===== src/rtl/tick_stream_pkg.sv =====
`default_nettype none
// +----------------------------------------------------------------------------+
// | Package    : tick_stream_pkg                                               |
// | Description: Shared types, constants and helpers for tick_stream_producer. |
// | Revision   : 1.0 - initial release                                         |
// +----------------------------------------------------------------------------+
package tick_stream_pkg;

    typedef enum logic [1:0] {
        IDLE  = 2'd0,
        RUN   = 2'd1,
        DRAIN = 2'd2
    } state_t;

    localparam logic [7:0] DROP_MAX = 8'hFF;

    // Callers zero-extend their operand; zero bits do not change the XOR.
    function automatic logic even_parity(input logic [31:0] value);
        return ^value;
    endfunction

endpackage
`default_nettype wire


===== src/rtl/tick_fifo.sv =====
`default_nettype none
// +----------------------------------------------------------------------------+
// | Module     : tick_fifo                                                     |
// | Description: Synchronous FIFO whose head output holds the last popped      |
// |              value while empty.                                            |
// | Revision   : 1.0 - initial release                                         |
// +----------------------------------------------------------------------------+
module tick_fifo #(
    parameter int WIDTH = 8,
    parameter int DEPTH = 4
) (
    input  logic             clk,
    input  logic             rst_n,
    input  logic             push_i,
    input  logic             pop_i,
    input  logic [WIDTH-1:0] din_i,
    output logic [WIDTH-1:0] dout_o,
    output logic             full_o,
    output logic             empty_o
);

    localparam int c_AW = $clog2(DEPTH);

    logic [WIDTH-1:0] mem_q [DEPTH];
    logic [c_AW-1:0]  wr_ptr_q;
    logic [c_AW-1:0]  rd_ptr_q;
    logic [c_AW:0]    cnt_q;
    logic [WIDTH-1:0] last_q;

    logic w_do_push;
    logic w_do_pop;

    assign empty_o   = (cnt_q == '0);
    assign full_o    = (cnt_q == (c_AW+1)'(DEPTH));
    assign w_do_pop  = pop_i & ~empty_o;
    // A full FIFO still accepts a push when the head leaves in the same cycle.
    assign w_do_push = push_i & (~full_o | w_do_pop);

    always_ff @(posedge clk) begin
        if (!rst_n) begin
            wr_ptr_q <= '0;
            rd_ptr_q <= '0;
            cnt_q    <= '0;
            last_q   <= '0;
        end else begin
            if (w_do_push) begin
                wr_ptr_q <= wr_ptr_q + c_AW'(1);
            end
            if (w_do_pop) begin
                rd_ptr_q <= rd_ptr_q + c_AW'(1);
                last_q   <= mem_q[rd_ptr_q];
            end
            case ({w_do_push, w_do_pop})
                2'b10:   cnt_q <= cnt_q + (c_AW+1)'(1);
                2'b01:   cnt_q <= cnt_q - (c_AW+1)'(1);
                default: cnt_q <= cnt_q;
            endcase
        end
    end

    // Storage needs no reset: an empty FIFO never exposes it.
    always_ff @(posedge clk) begin
        if (w_do_push) begin
            mem_q[wr_ptr_q] <= din_i;
        end
    end

    assign dout_o = empty_o ? last_q : mem_q[rd_ptr_q];

endmodule
`default_nettype wire


===== src/rtl/tick_stream_producer.sv =====
`default_nettype none
// +----------------------------------------------------------------------------+
// | Module     : tick_stream_producer                                          |
// | Description: Turns clock-enable strobes into a valid/ready sequence stream |
// |              gated by a switch-edge run/stop control. Optional parity     |
// |              output enabled by TICK_STREAM_PRODUCER_PARITY_EN.             |
// | Revision   : 1.0 - initial release                                         |
// +----------------------------------------------------------------------------+
module tick_stream_producer
    import tick_stream_pkg::*;
#(
    parameter int WIDTH = 8,
    parameter int DEPTH = 4
) (
    input  logic             clk,
    input  logic             rst_n,
    input  logic             sw,
    input  logic             i_en,
    output logic             o_valid,
    input  logic             i_ready,
    output logic [WIDTH-1:0] o_data,
    output logic             o_running,
    output logic [7:0]       o_drop_cnt
`ifdef TICK_STREAM_PRODUCER_PARITY_EN
    ,
    output logic             o_parity
`endif
);

`ifdef TICK_STREAM_PRODUCER_PARITY_EN
    localparam int c_FIFO_W = WIDTH + 1;
`else
    localparam int c_FIFO_W = WIDTH;
`endif

    state_t            state_q, state_d;
    logic              sw_q;
    logic [WIDTH-1:0]  seq_q, seq_d;
    logic [7:0]        drop_q, drop_d;

    logic              w_sw_rise;
    logic              w_push;
    logic              w_pop;
    logic              w_full;
    logic              w_empty;
    logic              w_drop;
    logic [c_FIFO_W-1:0] w_din;
    logic [c_FIFO_W-1:0] w_dout;

    assign w_sw_rise = sw & ~sw_q;
    assign w_push    = (state_q == RUN) & i_en;
    assign w_pop     = o_valid & i_ready;
    assign w_drop    = w_push & w_full & ~w_pop;

    always_ff @(posedge clk) begin
        if (!rst_n) begin
            state_q <= IDLE;
            sw_q    <= 1'b0;
            seq_q   <= '0;
            drop_q  <= '0;
        end else begin
            state_q <= state_d;
            sw_q    <= sw;
            seq_q   <= seq_d;
            drop_q  <= drop_d;
        end
    end

    always_comb begin
        state_d = state_q;
        seq_d   = seq_q;
        drop_d  = drop_q;
        case (state_q)
            IDLE:    if (w_sw_rise) state_d = RUN;
            RUN:     if (w_sw_rise) state_d = DRAIN;
            DRAIN:   if (w_empty)   state_d = IDLE;
            default: state_d = IDLE;
        endcase
        // The sequence advances on every accepted strobe, dropped or not.
        if (w_push) begin
            seq_d = seq_q + WIDTH'(1);
        end
        if (w_drop && (drop_q != DROP_MAX)) begin
            drop_d = drop_q + 8'd1;
        end
    end

`ifdef TICK_STREAM_PRODUCER_PARITY_EN
    assign w_din    = {even_parity(32'(seq_q)), seq_q};
    assign o_parity = w_dout[WIDTH];
`else
    assign w_din    = seq_q;
`endif

    tick_fifo #(
        .WIDTH (c_FIFO_W),
        .DEPTH (DEPTH)
    ) u_fifo (
        .clk     (clk),
        .rst_n   (rst_n),
        .push_i  (w_push),
        .pop_i   (w_pop),
        .din_i   (w_din),
        .dout_o  (w_dout),
        .full_o  (w_full),
        .empty_o (w_empty)
    );

    assign o_valid    = ~w_empty;
    assign o_data     = w_dout[WIDTH-1:0];
    assign o_running  = (state_q == RUN);
    assign o_drop_cnt = drop_q;

endmodule
`default_nettype wire


===== config.mk =====
export PLATFORM = asap7
export DESIGN_NAME = tick_stream_producer
export DESIGN_NICKNAME = d
export VERILOG_FILES = /design/src/rtl/tick_stream_pkg.sv /design/src/rtl/tick_fifo.sv /design/src/rtl/tick_stream_producer.sv
export SDC_FILE = /design/constraint.sdc
export NUM_CORES = 1
export LEC_CHECK = 0
export BUFFER_PORTS_ARGS = -buffer_cell BUFx2_ASAP7_75t_R
export CAP_MARGIN = 15
export CORE_ASPECT_RATIO = 0.6
export CORE_MARGIN = 3
export CORE_UTILIZATION = 45
export CORNER = TC
export CTS_CLUSTER_DIAMETER = 8
export DETAILED_ROUTE_END_ITERATION = 10
export GPL_ROUTABILITY_DRIVEN = 0
export PLACE_DENSITY = 0.66
export SYNTH_ARGS = -nofsm -noshare
export SYNTH_HDL_FRONTEND = slang
export SYNTH_SLANG_ARGS = --single-unit

===== constraint.sdc =====
# times in ps, capacitances in fF
create_clock -name clk -period 270 [get_ports clk]
set_clock_uncertainty 10 [all_clocks]
set_input_delay 27 -clock clk [delete_from_list [all_inputs] [get_ports clk]]
set_output_delay 27 -clock clk [all_outputs]
set_load 5 [all_outputs]

# Word-level counts from Yosys, hierarchy flattened
# Memories as Yosys holds them, arrays and structs flattened. A register that Yosys moved wholly into a read port is not among the register bits.
# Cells that the tools add are included.
[totals] ff_bits=34 ramBits=32 out_inout_bits=18 elab_cells=51 n_memories=1
[op_classes] n_addsub=6 n_eq_ne=9 muxes=10 bitwise_logic=12 n_reduce_logical=5
[mem_list] memory="u_fifo.mem_q" words=4 word_bits=8 rd=1 rd_ports_with_merged_regs=1 wr=1 line_no="tick_fifo.sv:24" text="logic [WIDTH-1:0] mem_q [DEPTH];"
[ops] cell="adder 8 x 1 -> 8 bit (second input constant)" count=2
[ops] cell="2-to-1 mux 2 bit" count=5
[ops] cell="2-to-1 mux 8 bit" count=1
[ops] cell="inequality test 8 bit (second input constant)" count=1
[ops] cell="bitwise AND 1 bit" count=7
[ops] cell="one-hot mux 2 bit (3 select lines)" count=1
[ops] cell="one-hot mux 3 bit (2 select lines)" count=1
[ops] cell="adder 2 x 1 -> 2 bit (second input constant)" count=2
[ops] cell="== test 2 x 1 -> 1 bit (second input constant)" count=2
[ops] cell="== test 2 bit (second input constant)" count=2
[ops] cell="inequality test 2 x 1 -> 1 bit (second input constant)" count=2
[ops] cell="NOT 1 bit" count=4
[ops] cell="adder 3 x 1 -> 3 bit (second input constant)" count=1
[ops] cell="== test 3 bit (second input constant)" count=1
[ops] cell="zero test 3 bit" count=1
[ops] cell="AND reduction 3 bit" count=1
[ops] cell="subtractor 3 x 1 -> 3 bit (second input constant)" count=1
[ops] cell="zero test 2 bit" count=1
[ops] cell="2-to-1 mux 1 bit" count=2
[ops] cell="inequality test 2 bit (second input constant)" count=1
[ops] cell="nonzero test 2 bit" count=1
[ops] cell="logical AND 1 bit" count=1
[ops] cell="OR 1 bit" count=1

# Logic depth before layout (Yosys ltp)
# Gate-level depths: netlist of run 1.
[logic_depth] ltp_word=8 depth_mapped=9

# Cells and area by module
# Synthesis of run 1 repeated with hierarchy kept, for this count alone.
[hier_totals] cells_unflattened=398 area_unflattened_um2=48.668
[by_module_without_submodules] module="tick_fifo" n_inst=1 cells_per_inst=287 area_per_inst_um2=35.109 seq_area_each_um2=14.288
[by_module_without_submodules] module="tick_stream_producer" n_inst=1 cells_per_inst=111 area_per_inst_um2=13.559 seq_area_each_um2=5.540

# Worst setup path after synthesis of run 1
# OpenSTA, ideal clock, no wires.
[synth_path] path_kind="reg-to-reg" from="register seq_q[1]" to="register seq_q[7]" setup_ps=14.8 arrival_ps=257.0 required_time_ps=245.2 setup_slack_ps=-11.8 stages_incl_launch_ff=7 n_path_buf=1 period_less_slack_ps=281.8 cell_sequence="DFFHQNx1 BUFx6f OR3x1 OR4x1 OR5x1 XOR2x2 AND2x4"
[synth_between] elab_chain_cells=1
[synth_lines] item="start: declaration" line_no="tick_stream_producer.sv:38" text="logic [WIDTH-1:0] seq_q, seq_d;"
[synth_lines] item="start signal: assignment" line_no="tick_stream_producer.sv:64" text="seq_q <= seq_d;"
[synth_lines] item="adder 8 x 1 -> 8 bit" line_no="tick_stream_producer.sv:81" text="seq_d = seq_q + WIDTH'(1);"
# Every way passes these cells.
# A chain may end at the register's enable or synchronous reset.

==> impl_metrics.toml, run 1 <==
[synthesis]
postSynthAreaPerCell_um2 = 0.130
postSynthCellCount = 364
synth_ff_type = "DFFHQNx1_ASAP7_75t_R"
synth_top_area_share_pct = 42.0
synth_top_cells_by_area = "DFFHQNx1_ASAP7_75t_R, NAND2x1_ASAP7_75t_R, AOI21x1_ASAP7_75t_R"
synth.yosys.warnings = 1
synth_largest_area_cell = "DFFHQNx1_ASAP7_75t_R"
synth_fp_nets = 369
syn-cell-area_um2 = 47.2
synthDistinctLibCells = 27
yosys_register_bits = 68
post-synth-top-count-cell = "DFFHQNx1_ASAP7_75t_R"
async_reset_ff_share_pct = 0
yosys-top-cells-count = "DFFHQNx1_ASAP7_75t_R, NAND2x1_ASAP7_75t_R, AND2x2_ASAP7_75t_R, INVx1_ASAP7_75t_R, AOI21x1_ASAP7_75t_R"
synth-seq-area-share_pct = 42.0

[critical_path]
crit_path_max_incr_delay_ps = 57
critical_path.max_fanout = 32
path_class = "flip-flop to output pin"
cp_slowest_cell = "DFFHQNx1_ASAP7_75t_R"
worst_path_cell_trace = "BUFx10 -> NAND2x1 -> OA211x2 -> AO21x1 -> OA21x2 -> BUFx6f"
worst_path_dominant_cell_family = "compound AO/OA/AOI/OAI gates"
startpoint_type = "flip-flop"
critPathRequiredTime_ps = 233
cp.arrival_ps = 289
critical_path_buf_inv_count = 2
critical_path.endpoint_type = "output pin"

[finish]
area.growth.synth_to_final_pct = 15.6
final_nets = 412
fillCellCount = 467
insertedDiodeCount = 0
drive_above_1_share_pct = 40.0

[cts]
cts.sinks = 68
ctsRootBufferMaster = "BUFx4_ASAP7_75t_R"
clk_transition_reported_paths_ps = 23
h-tree-depth = 3
tritoncts = "done"
ctsLongestPathBuffers = 2
cts_buffers = 9
insertion_delay_ps = 62

[power_and_ir_drop]
power.share.combinational_pct = 29.5
p_sw_share_pct = 28.3
internal-power_uw = 637
power.share.clock_pct = 27.7
power_density_nw_per_um2 = 16300
total_power_uw = 889
power_leakage_uw = 0.0568
ir_worst_vdd_mv = 3.79
power_dissipated_by_switching_net_loads_uw = 251
sequentialPowerShare_pct = 42.8

[routing]
dr_total_vias = 3137
vias_per_cell = 6.70
route.detailed.drc = 0
route.m4.wl_um = 80
detail_route.wirelength.m2_um = 449
detail_route.wl_per_cell_um = 1.88
drt_wl_total_um = 881
detailedRoute.firstPassIterationCount = 3
route.m3.wl_um = 334
antenna_violating_nets_post_route = 0
detailedRoute.firstIterationViolations = 62

[global_routing]
maximum_number_of_pins_on_one_net_before_global_route_repair = 33
globalRoute.totalOverflow = 0
grt_pass1_wl_um = 1390
grt.total_usage_pct = 4.07
grt_pass1_vias = 2760

[floorplan]
rows = 28
initial_utilization_pct = 47.4
die_h_um = 13.9
core_area_um2 = 99.6
dieWidth_um = 19.2
dieArea_um2 = 268
pin_count = 23

[outcome]
violations = "setup timing"
result_of_the_run = "finished, violations left"

[sta]
timing.final.max_slew_violations = 0
setup_violations = 9
timing.fmax_mhz = 3070
timing.final.crit_share_pct = 121
fin_crit_ps = 326
relSlewSlack_pct = 70.4
fin_ws_ps = -56.1
hold_violations = 0
rsz0062_at_grt = "true"
holdWs_ps = 4.12
timing_worst_slew_pin_value_ps = 94.8

[flow_run]
max_cap_violations = 0

[placement]
port_buffers = 22
place.detailed.hpwl_um = 670
preCtsSetupSlack_ps = 2.22

[min_path]
hold_removal_path_class = "primary input to flip-flop"
## worst paths after layout
path / startpoint / end / slack [ps] / cells past startpoint
setup reg to reg: u_fifo.cnt_q[0] / o_drop_cnt[3] / -0.4 / 6
hold reg to reg: u_fifo.mem_q[2][3] / u_fifo.mem_q[2][3] / 45 / 1
hold / removal: rst_n / flip-flop / 4 / 2
setup / recovery: flip-flop / o_data[6] / -56 / 6
## kinds of logic after synthesis
kind of cell	count (synthesis)	share of synthesized area, %
flip-flops	68	42.0
AO/OA/AOI/OAI	86	19.6
AND/OR/NAND/NOR	143	27.5
buffers and inverters	59	8.04
XOR/XNOR	8	2.81
## per-layer routing
layer  part of all wire, %  up-vias  GRT usage (%)
M1                       -     1284              -
M2                      51     1687           11.3
M3                      38      144           6.02
M4                     9.1       22           1.75
M5                     1.8        0          0.914
M6                       0        0              0
M7                       0        -              0
## sequential cells by signal, indices dropped and copies added (netlist names), named ones only
register	cells
sw_q	1
u_fifo.wr_ptr_q	2
o_drop_cnt	8
u_fifo.cnt_q	3
u_fifo.rd_ptr_q	2
u_fifo.last_q	8
state_q	2
seq_q	8
u_fifo.mem_q	32
## stage by stage
step	cells	util, %	cell area, µm²	TNS, ps
finish	468	54.7	54.5	-417
global route	468	54.7	54.5	-490
CTS	467	54.5	54.3	-395
detailed placement	446	51.2	51.0	0
global placement	446	51.2	51.0	0
floorplan	364	-	47.2	-2.04
## cell type report
type	count	area (µm²)	area share [%]
Inverter	35	1.57	2.89
Sequential cell	68	19.8	36.4
Clock inverter	1	0.0729	0.134
Tap cell	56	1.63	3.00
Timing Repair Buffer	56	5.64	10.4
Clock buffer	15	2.03	3.72
Multi-Input combinational cell	237	23.7	43.5
## power by group through the flow
| stage | clock network [µW] | registers (µW) | logic, µW |
|---|---|---|---|
| final | 246 | 381 | 262 |
| after global routing | 259 | 382 | 276 |
| after CTS | 250 | 380 | 263 |
| after detailed placement | 0 | 393 | 234 |
| after global placement | 0 | 393 | 232 |
| after floorplan | 0 | 391 | 199 |
## worst register-to-register path: stages (launching register included)
cell	delay (ps)
DFFHQNx1_ASAP7_75t_R	60
BUFx3_ASAP7_75t_R	24
NAND2x2_ASAP7_75t_R	9
OR5x1_ASAP7_75t_R	66
OR4x1_ASAP7_75t_R	53
XNOR2x1_ASAP7_75t_R	26
AND2x2_ASAP7_75t_R	21
## repair_timing
item                                    CTS  global route
setup buffers                             3             1
endpoints found under the setup margin   10            29
gates cloned                              0             0
pin swaps                                 2             4
resized for setup                        30             6
hold buffers                              2             0
endpoints found under the hold margin     3             0
## cell usage in the layout, fill, tap and decap left out, types with 4 or more instances in the layout
cell type,synthesis,layout
NOR2x1_ASAP7_75t_R,14,14
AND4x1_ASAP7_75t_R,4,4
OA21x2_ASAP7_75t_R,17,17
OR2x2_ASAP7_75t_R,8,8
AOI21x1_ASAP7_75t_R,27,27
BUFx3_ASAP7_75t_R,1,25
BUFx4f_ASAP7_75t_R,2,5
BUFx2_ASAP7_75t_R,16,15
AND3x1_ASAP7_75t_R,17,15
NAND2x1_ASAP7_75t_R,40,38
AND2x2_ASAP7_75t_R,35,35
OR3x1_ASAP7_75t_R,9,8
OR4x1_ASAP7_75t_R,10,8
BUFx4_ASAP7_75t_R,0,9
AO21x1_ASAP7_75t_R,19,19
DFFHQNx1_ASAP7_75t_R,68,68
XOR2x2_ASAP7_75t_R,4,4
INVx1_ASAP7_75t_R,34,34
BUFx6f_ASAP7_75t_R,5,14
OA211x2_ASAP7_75t_R,18,18
OAI21x1_ASAP7_75t_R,5,5
(Power assumes the default switching activity.)
==> inputs of run 2 (changes only) <==
--- a/config.mk
+++ b/config.mk
@@ -11,10 +11,12 @@
 export CORE_MARGIN = 3
 export CORE_UTILIZATION = 45
 export CORNER = TC
+export CTS_BUF_LIST = BUFx16f_ASAP7_75t_R
 export CTS_CLUSTER_DIAMETER = 8
 export DETAILED_ROUTE_END_ITERATION = 10
 export GPL_ROUTABILITY_DRIVEN = 0
 export PLACE_DENSITY = 0.66
+export RECOVER_POWER = 25
 export SYNTH_ARGS = -nofsm -noshare
 export SYNTH_HDL_FRONTEND = slang
 export SYNTH_SLANG_ARGS = --single-unit
==> impl_metrics.toml, run 2 (same netlist as run 1, synthesis figures left out) <==
[outcome]
result_of_the_run = "finished, violations left"
violations = "setup timing"

[finish]
insertedDiodeCount = 0
most_frequent_cells_in_the_layout = "DFFHQNx1_ASAP7_75t_R, NAND2x1_ASAP7_75t_R, AND2x2_ASAP7_75t_R, INVx1_ASAP7_75t_R, AOI21x1_ASAP7_75t_R"
largest_register_ffs = 32
area.growth.synth_to_final_pct = 17.9
fillCellCount = 461
layout_commonest_cell = "DFFHQNx1_ASAP7_75t_R"
final_nets = 409
largest_register = "u_fifo.mem_q"
drive_above_1_share_pct = 38.6

[floorplan]
die_h_um = 13.9
core_area_um2 = 99.6
dieWidth_um = 19.2
pin_count = 23
initial_utilization_pct = 47.4
rows = 28
dieArea_um2 = 268

[critical_path]
cp_slowest_cell = "DFFHQNx1_ASAP7_75t_R"
critical_path_buf_inv_count = 2
critical_path.max_fanout = 32
rr_worst_depth = 7
r2r-start = "u_fifo.cnt_q[0]"
crit_path_max_incr_delay_ps = 52
path_class = "flip-flop to output pin"
startpoint_type = "flip-flop"
worst_path_dominant_cell_family = "compound AO/OA/AOI/OAI gates"
r2r_end = "u_fifo.cnt_q[1]"
reg_to_reg_slack_setup_ps = -2
critPathRequiredTime_ps = 233
critical_path.endpoint_type = "output pin"
cp.arrival_ps = 268
worst_path_cell_trace = "BUFx10 -> NAND2x1 -> OA211x2 -> AO21x1 -> OA21x2 -> BUFx6f"

[sta]
fin_ws_ps = -34.7
timing_worst_slew_pin_value_ps = 95.5
hold_violations = 0
relSlewSlack_pct = 70.2
fin_crit_ps = 305
timing.fmax_mhz = 3280
timing.final.max_slew_violations = 0
final.setup.tns_ps = -244
timing.final.crit_share_pct = 113
rsz0062_at_grt = "true"
holdWs_ps = 16.7
setup_violations = 11

[routing]
vias_per_cell = 6.67
detail_route.wirelength.m2_um = 466
detailedRoute.firstIterationViolations = 74
antenna_violating_nets_post_route = 0
drt_wl_total_um = 900
dr_total_vias = 3103
detailedRoute.firstPassIterationCount = 3
detail_route.wl_per_cell_um = 1.94
route.detailed.drc = 0
route.m3.wl_um = 340
route.m4.wl_um = 74

[placement]
place.detailed.hpwl_um = 670
preCtsSetupSlack_ps = 2.22
port_buffers = 22

[cts]
ctsLongestPathBuffers = 2
ctsRootBufferMaster = "BUFx16f_ASAP7_75t_R"
cts.sinks = 68
tritoncts = "done"
clk_transition_reported_paths_ps = 10
insertion_delay_ps = 47
h-tree-depth = 3
cts_buffers = 9

[power_and_ir_drop]
power_density_nw_per_um2 = 18700
ir_worst_vdd_mv = 5.10
power_leakage_uw = 0.0586

[min_path]
holdPathEnd = "sw_q"
hp-start = "sw"
hold_path_depth = 3
hold_removal_path_class = "primary input to flip-flop"

[global_routing]
globalRoute.totalOverflow = 0
maximum_number_of_pins_on_one_net_before_global_route_repair = 33
grt_pass1_wl_um = 1410
grt.total_usage_pct = 4.16
grt_pass1_vias = 2744

[flow_run]
max_cap_violations = 0
run 2: report_power, final:
| group | total (µW) | switching [µW] | internal (µW) | leakage, µW |
|---|---|---|---|---|
| clock | 393 | 134 | 259 | 0.00545 |
| sequential | 386 | 21.9 | 364 | 0.0150 |
| combinational | 262 | 124 | 138 | 0.0382 |
| total | 1040 | 280 | 761 | 0.0586 |
run 2: worst max path at each step:
stage / to / depth (start not counted) / slack [ps] / start
CTS: o_data[6] / 6 / -34 / flip-flop
floorplan: seq_q[7] / 6 / -2 / seq_q[1]
detailed placement: seq_q[7] / 5 / 2 / seq_q[0]
finish: o_data[6] / 6 / -35 / flip-flop
global route: o_data[6] / 6 / -41 / flip-flop
global placement: seq_q[7] / 5 / 0.9 / seq_q[2]
run 2: worst register-to-register path, stage by stage, from the launching register on:
cell	delay, ps
DFFHQNx1_ASAP7_75t_R	59
BUFx6f_ASAP7_75t_R	25
AND3x1_ASAP7_75t_R	46
INVx4_ASAP7_75t_R	17
NAND2x2_ASAP7_75t_R	24
OR3x1_ASAP7_75t_R	28
AND4x1_ASAP7_75t_R	32
AO21x1_ASAP7_75t_R	18
run 2: final cells by class:
class	instances	area (µm²)	share of cell area [%]
clock buffers	10	3.21	5.77
clock inverters	6	0.365	0.656
inverters	35	1.57	2.83
multi-input cells	237	23.6	42.5
flip-flops and latches	68	19.8	35.7
well taps	56	1.63	2.94
repair buffers	53	5.35	9.62
run 2: repair_timing:
action / CTS / global route
setup endpoints to repair: 8 / 25
resized for setup: 30 / 4
hold endpoints to repair: 1 / 0
cloned: 1 / 0
pin swaps: 0 / 1
setup buffers: 0 / 1
hold buffers: 1 / 0
run 2: through the flow:
stage	utilization, %	instances	power [µW]	instance area, µm²
final	55.8	465	1040	55.6
after floorplan	-	364	590	47.2
after global routing	55.8	465	1070	55.6
after detailed placement	51.2	446	627	51.0
after CTS	55.7	464	1050	55.4
after global placement	51.2	446	625	51.0
run 2: per-layer routing:
layer	global-route usage, %	part of all wire [%]	vias to the layer above
M6	0	0	0
M2	11.3	52	1672
M4	1.80	8.2	26
M7	0	0	-
M5	1.14	2.1	0
M1	-	-	1278
M3	6.15	38	127
==> inputs of run 3 (changes only) <==
==> constraint.sdc (replaced) <==
# times in ps, capacitances in fF
create_clock -name clk -period 270 [get_ports clk]
set_clock_uncertainty 10 [all_clocks]
set_input_delay 54 -clock clk [delete_from_list [all_inputs] [get_ports clk]]
set_output_delay 54 -clock clk [all_outputs]
set_load 5 [all_outputs]
==> impl_metrics.toml, run 3 (same netlist as run 1, synthesis figures left out) <==
[floorplan]
die_h_um = 13.9
dieArea_um2 = 268
rows = 28
dieWidth_um = 19.2
initial_utilization_pct = 47.4
core_area_um2 = 99.6
pin_count = 23

[critical_path]
crit_path_max_incr_delay_ps = 71
cp.arrival_ps = 268
startpoint_type = "flip-flop"
worst_path_dominant_cell_family = "compound AO/OA/AOI/OAI gates"
critical_path.max_fanout = 5
critical_path.endpoint_type = "output pin"
path_class = "flip-flop to output pin"
cp_common_cell = "BUFx6f_ASAP7_75t_R"
critPathRequiredTime_ps = 206
worst_path_cell_trace = "BUFx6f -> NAND2x1 -> OA211x2 -> AO21x1 -> OA21x2 -> BUFx6f"
cp_slowest_cell = "DFFHQNx2_ASAP7_75t_R"
critical_path_buf_inv_count = 2

[sta]
relSlewSlack_pct = 61.9
timing.final.max_slew_violations = 0
setup_violations = 17
fin_ws_ps = -62.0
holdWs_ps = 26.1
hold_violations = 0
timing.fmax_mhz = 3010
final.setup.tns_ps = -516
timing.final.crit_share_pct = 123
fin_crit_ps = 332
timing_worst_slew_pin_value_ps = 122
rsz0062_at_grt = "true"

[routing]
route.m3.wl_um = 341
detail_route.wirelength.m2_um = 445
detailedRoute.firstIterationViolations = 78
detail_route.wl_per_cell_um = 1.87
route.detailed.drc = 0
top_layer = "M5"
drt_wl_total_um = 877
route.m4.wl_um = 69
antenna_violating_nets_post_route = 0
detailedRoute.firstPassIterationCount = 3
dr_total_vias = 3134
vias_per_cell = 6.70

[finish]
area.growth.synth_to_final_pct = 18.4
final_nets = 412
layout_commonest_cell = "DFFHQNx1_ASAP7_75t_R"
drive_above_1_share_pct = 39.3
most_frequent_cells_in_the_layout = "DFFHQNx1_ASAP7_75t_R, NAND2x1_ASAP7_75t_R, AND2x2_ASAP7_75t_R, INVx1_ASAP7_75t_R, AOI21x1_ASAP7_75t_R"
largest_register = "u_fifo.mem_q"
insertedDiodeCount = 0
largest_register_ffs = 32

[global_routing]
grt.total_usage_pct = 4.05
globalRoute.totalOverflow = 0
maximum_number_of_pins_on_one_net_before_global_route_repair = 37
grt_pass1_vias = 2730
grt_pass1_wl_um = 1390

[outcome]
result_of_the_run = "finished, violations left"
violations = "setup timing"

[power_and_ir_drop]
power_leakage_uw = 0.0594
power_density_nw_per_um2 = 18600
ir_worst_vdd_mv = 5.29

[cts]
h-tree-depth = 3
tritoncts = "done"
clk_transition_reported_paths_ps = 10
cts.sinks = 68
cts_buffers = 9
insertion_delay_ps = 47
hold_buffers = 0
ctsRootBufferMaster = "BUFx16f_ASAP7_75t_R"
ctsLongestPathBuffers = 2

[placement]
port_buffers = 22
preCtsSetupSlack_ps = -16.4
place.detailed.hpwl_um = 655

[min_path]
hold_removal_path_class = "primary input to flip-flop"

[flow_run]
max_cap_violations = 0
==> run 3: per-stage QoR <==
stage                     util [%]  instance area (µm²)  power, µW  instances
final                         56.0                 55.8       1040        468
after detailed placement      51.0                 50.8        625        444
after CTS                     55.5                 55.3       1030        465
after floorplan                  -                 47.2        590        364
after global placement        51.0                 50.8        623        444
after global routing          56.0                 55.8       1070        468
==> run 3: worst reg2reg max path, stage by stage (launching register included) <==
cell                  delay, ps
DFFHQNx1_ASAP7_75t_R         62
BUFx2_ASAP7_75t_R            34
INVx1_ASAP7_75t_R            13
AND3x1_ASAP7_75t_R           46
AND4x1_ASAP7_75t_R           42
BUFx6f_ASAP7_75t_R           28
OA21x2_ASAP7_75t_R           29
==> run 3: path summary, 6_finish.rpt <==
path	start	cells past startpoint	slack, ps	end
hold / removal	sw	2	26	sw_q
hold reg to reg	u_fifo.mem_q[2][6]	1	45	u_fifo.mem_q[2][6]
setup / recovery	flip-flop	6	-62	o_data[7]
setup reg to reg	state_q[0]	6	-6	u_fifo.mem_q[0][3]
==> run 3: report_power, final <==
| group | leakage, µW | switching [µW] | internal [µW] |
|---|---|---|---|
| clock | 0.00542 | 132 | 258 |
| combinational | 0.0389 | 123 | 137 |
| sequential | 0.0150 | 22.1 | 365 |
| total | 0.0594 | 277 | 760 |
==> run 3: per-layer routing <==
| layer | track usage, % | vias up |
|---|---|---|
| M1 | - | 1284 |
| M3 | 6.15 | 130 |
| M6 | 0 | 0 |
| M4 | 1.49 | 24 |
| M7 | 0 | - |
| M2 | 11.1 | 1696 |
| M5 | 1.12 | 0 |
==> run 3: area by class of cell <==
class	instances	area (µm²)
Multi-Input combinational cell	237	23.6
Timing Repair Buffer	56	5.58
Fill cell	529	43.8
Clock buffer	10	3.21
Sequential cell	68	19.8
Tap cell	56	1.63
Clock inverter	6	0.350
Inverter	35	1.57
==> run 3: what timing repair did <==
item / in CTS / in global routing
pin swaps: 3 / 7
endpoints found under the setup margin: 16 / 14
resized for setup: 18 / 18
setup buffers: 5 / 0
gates cloned: 0 / 3
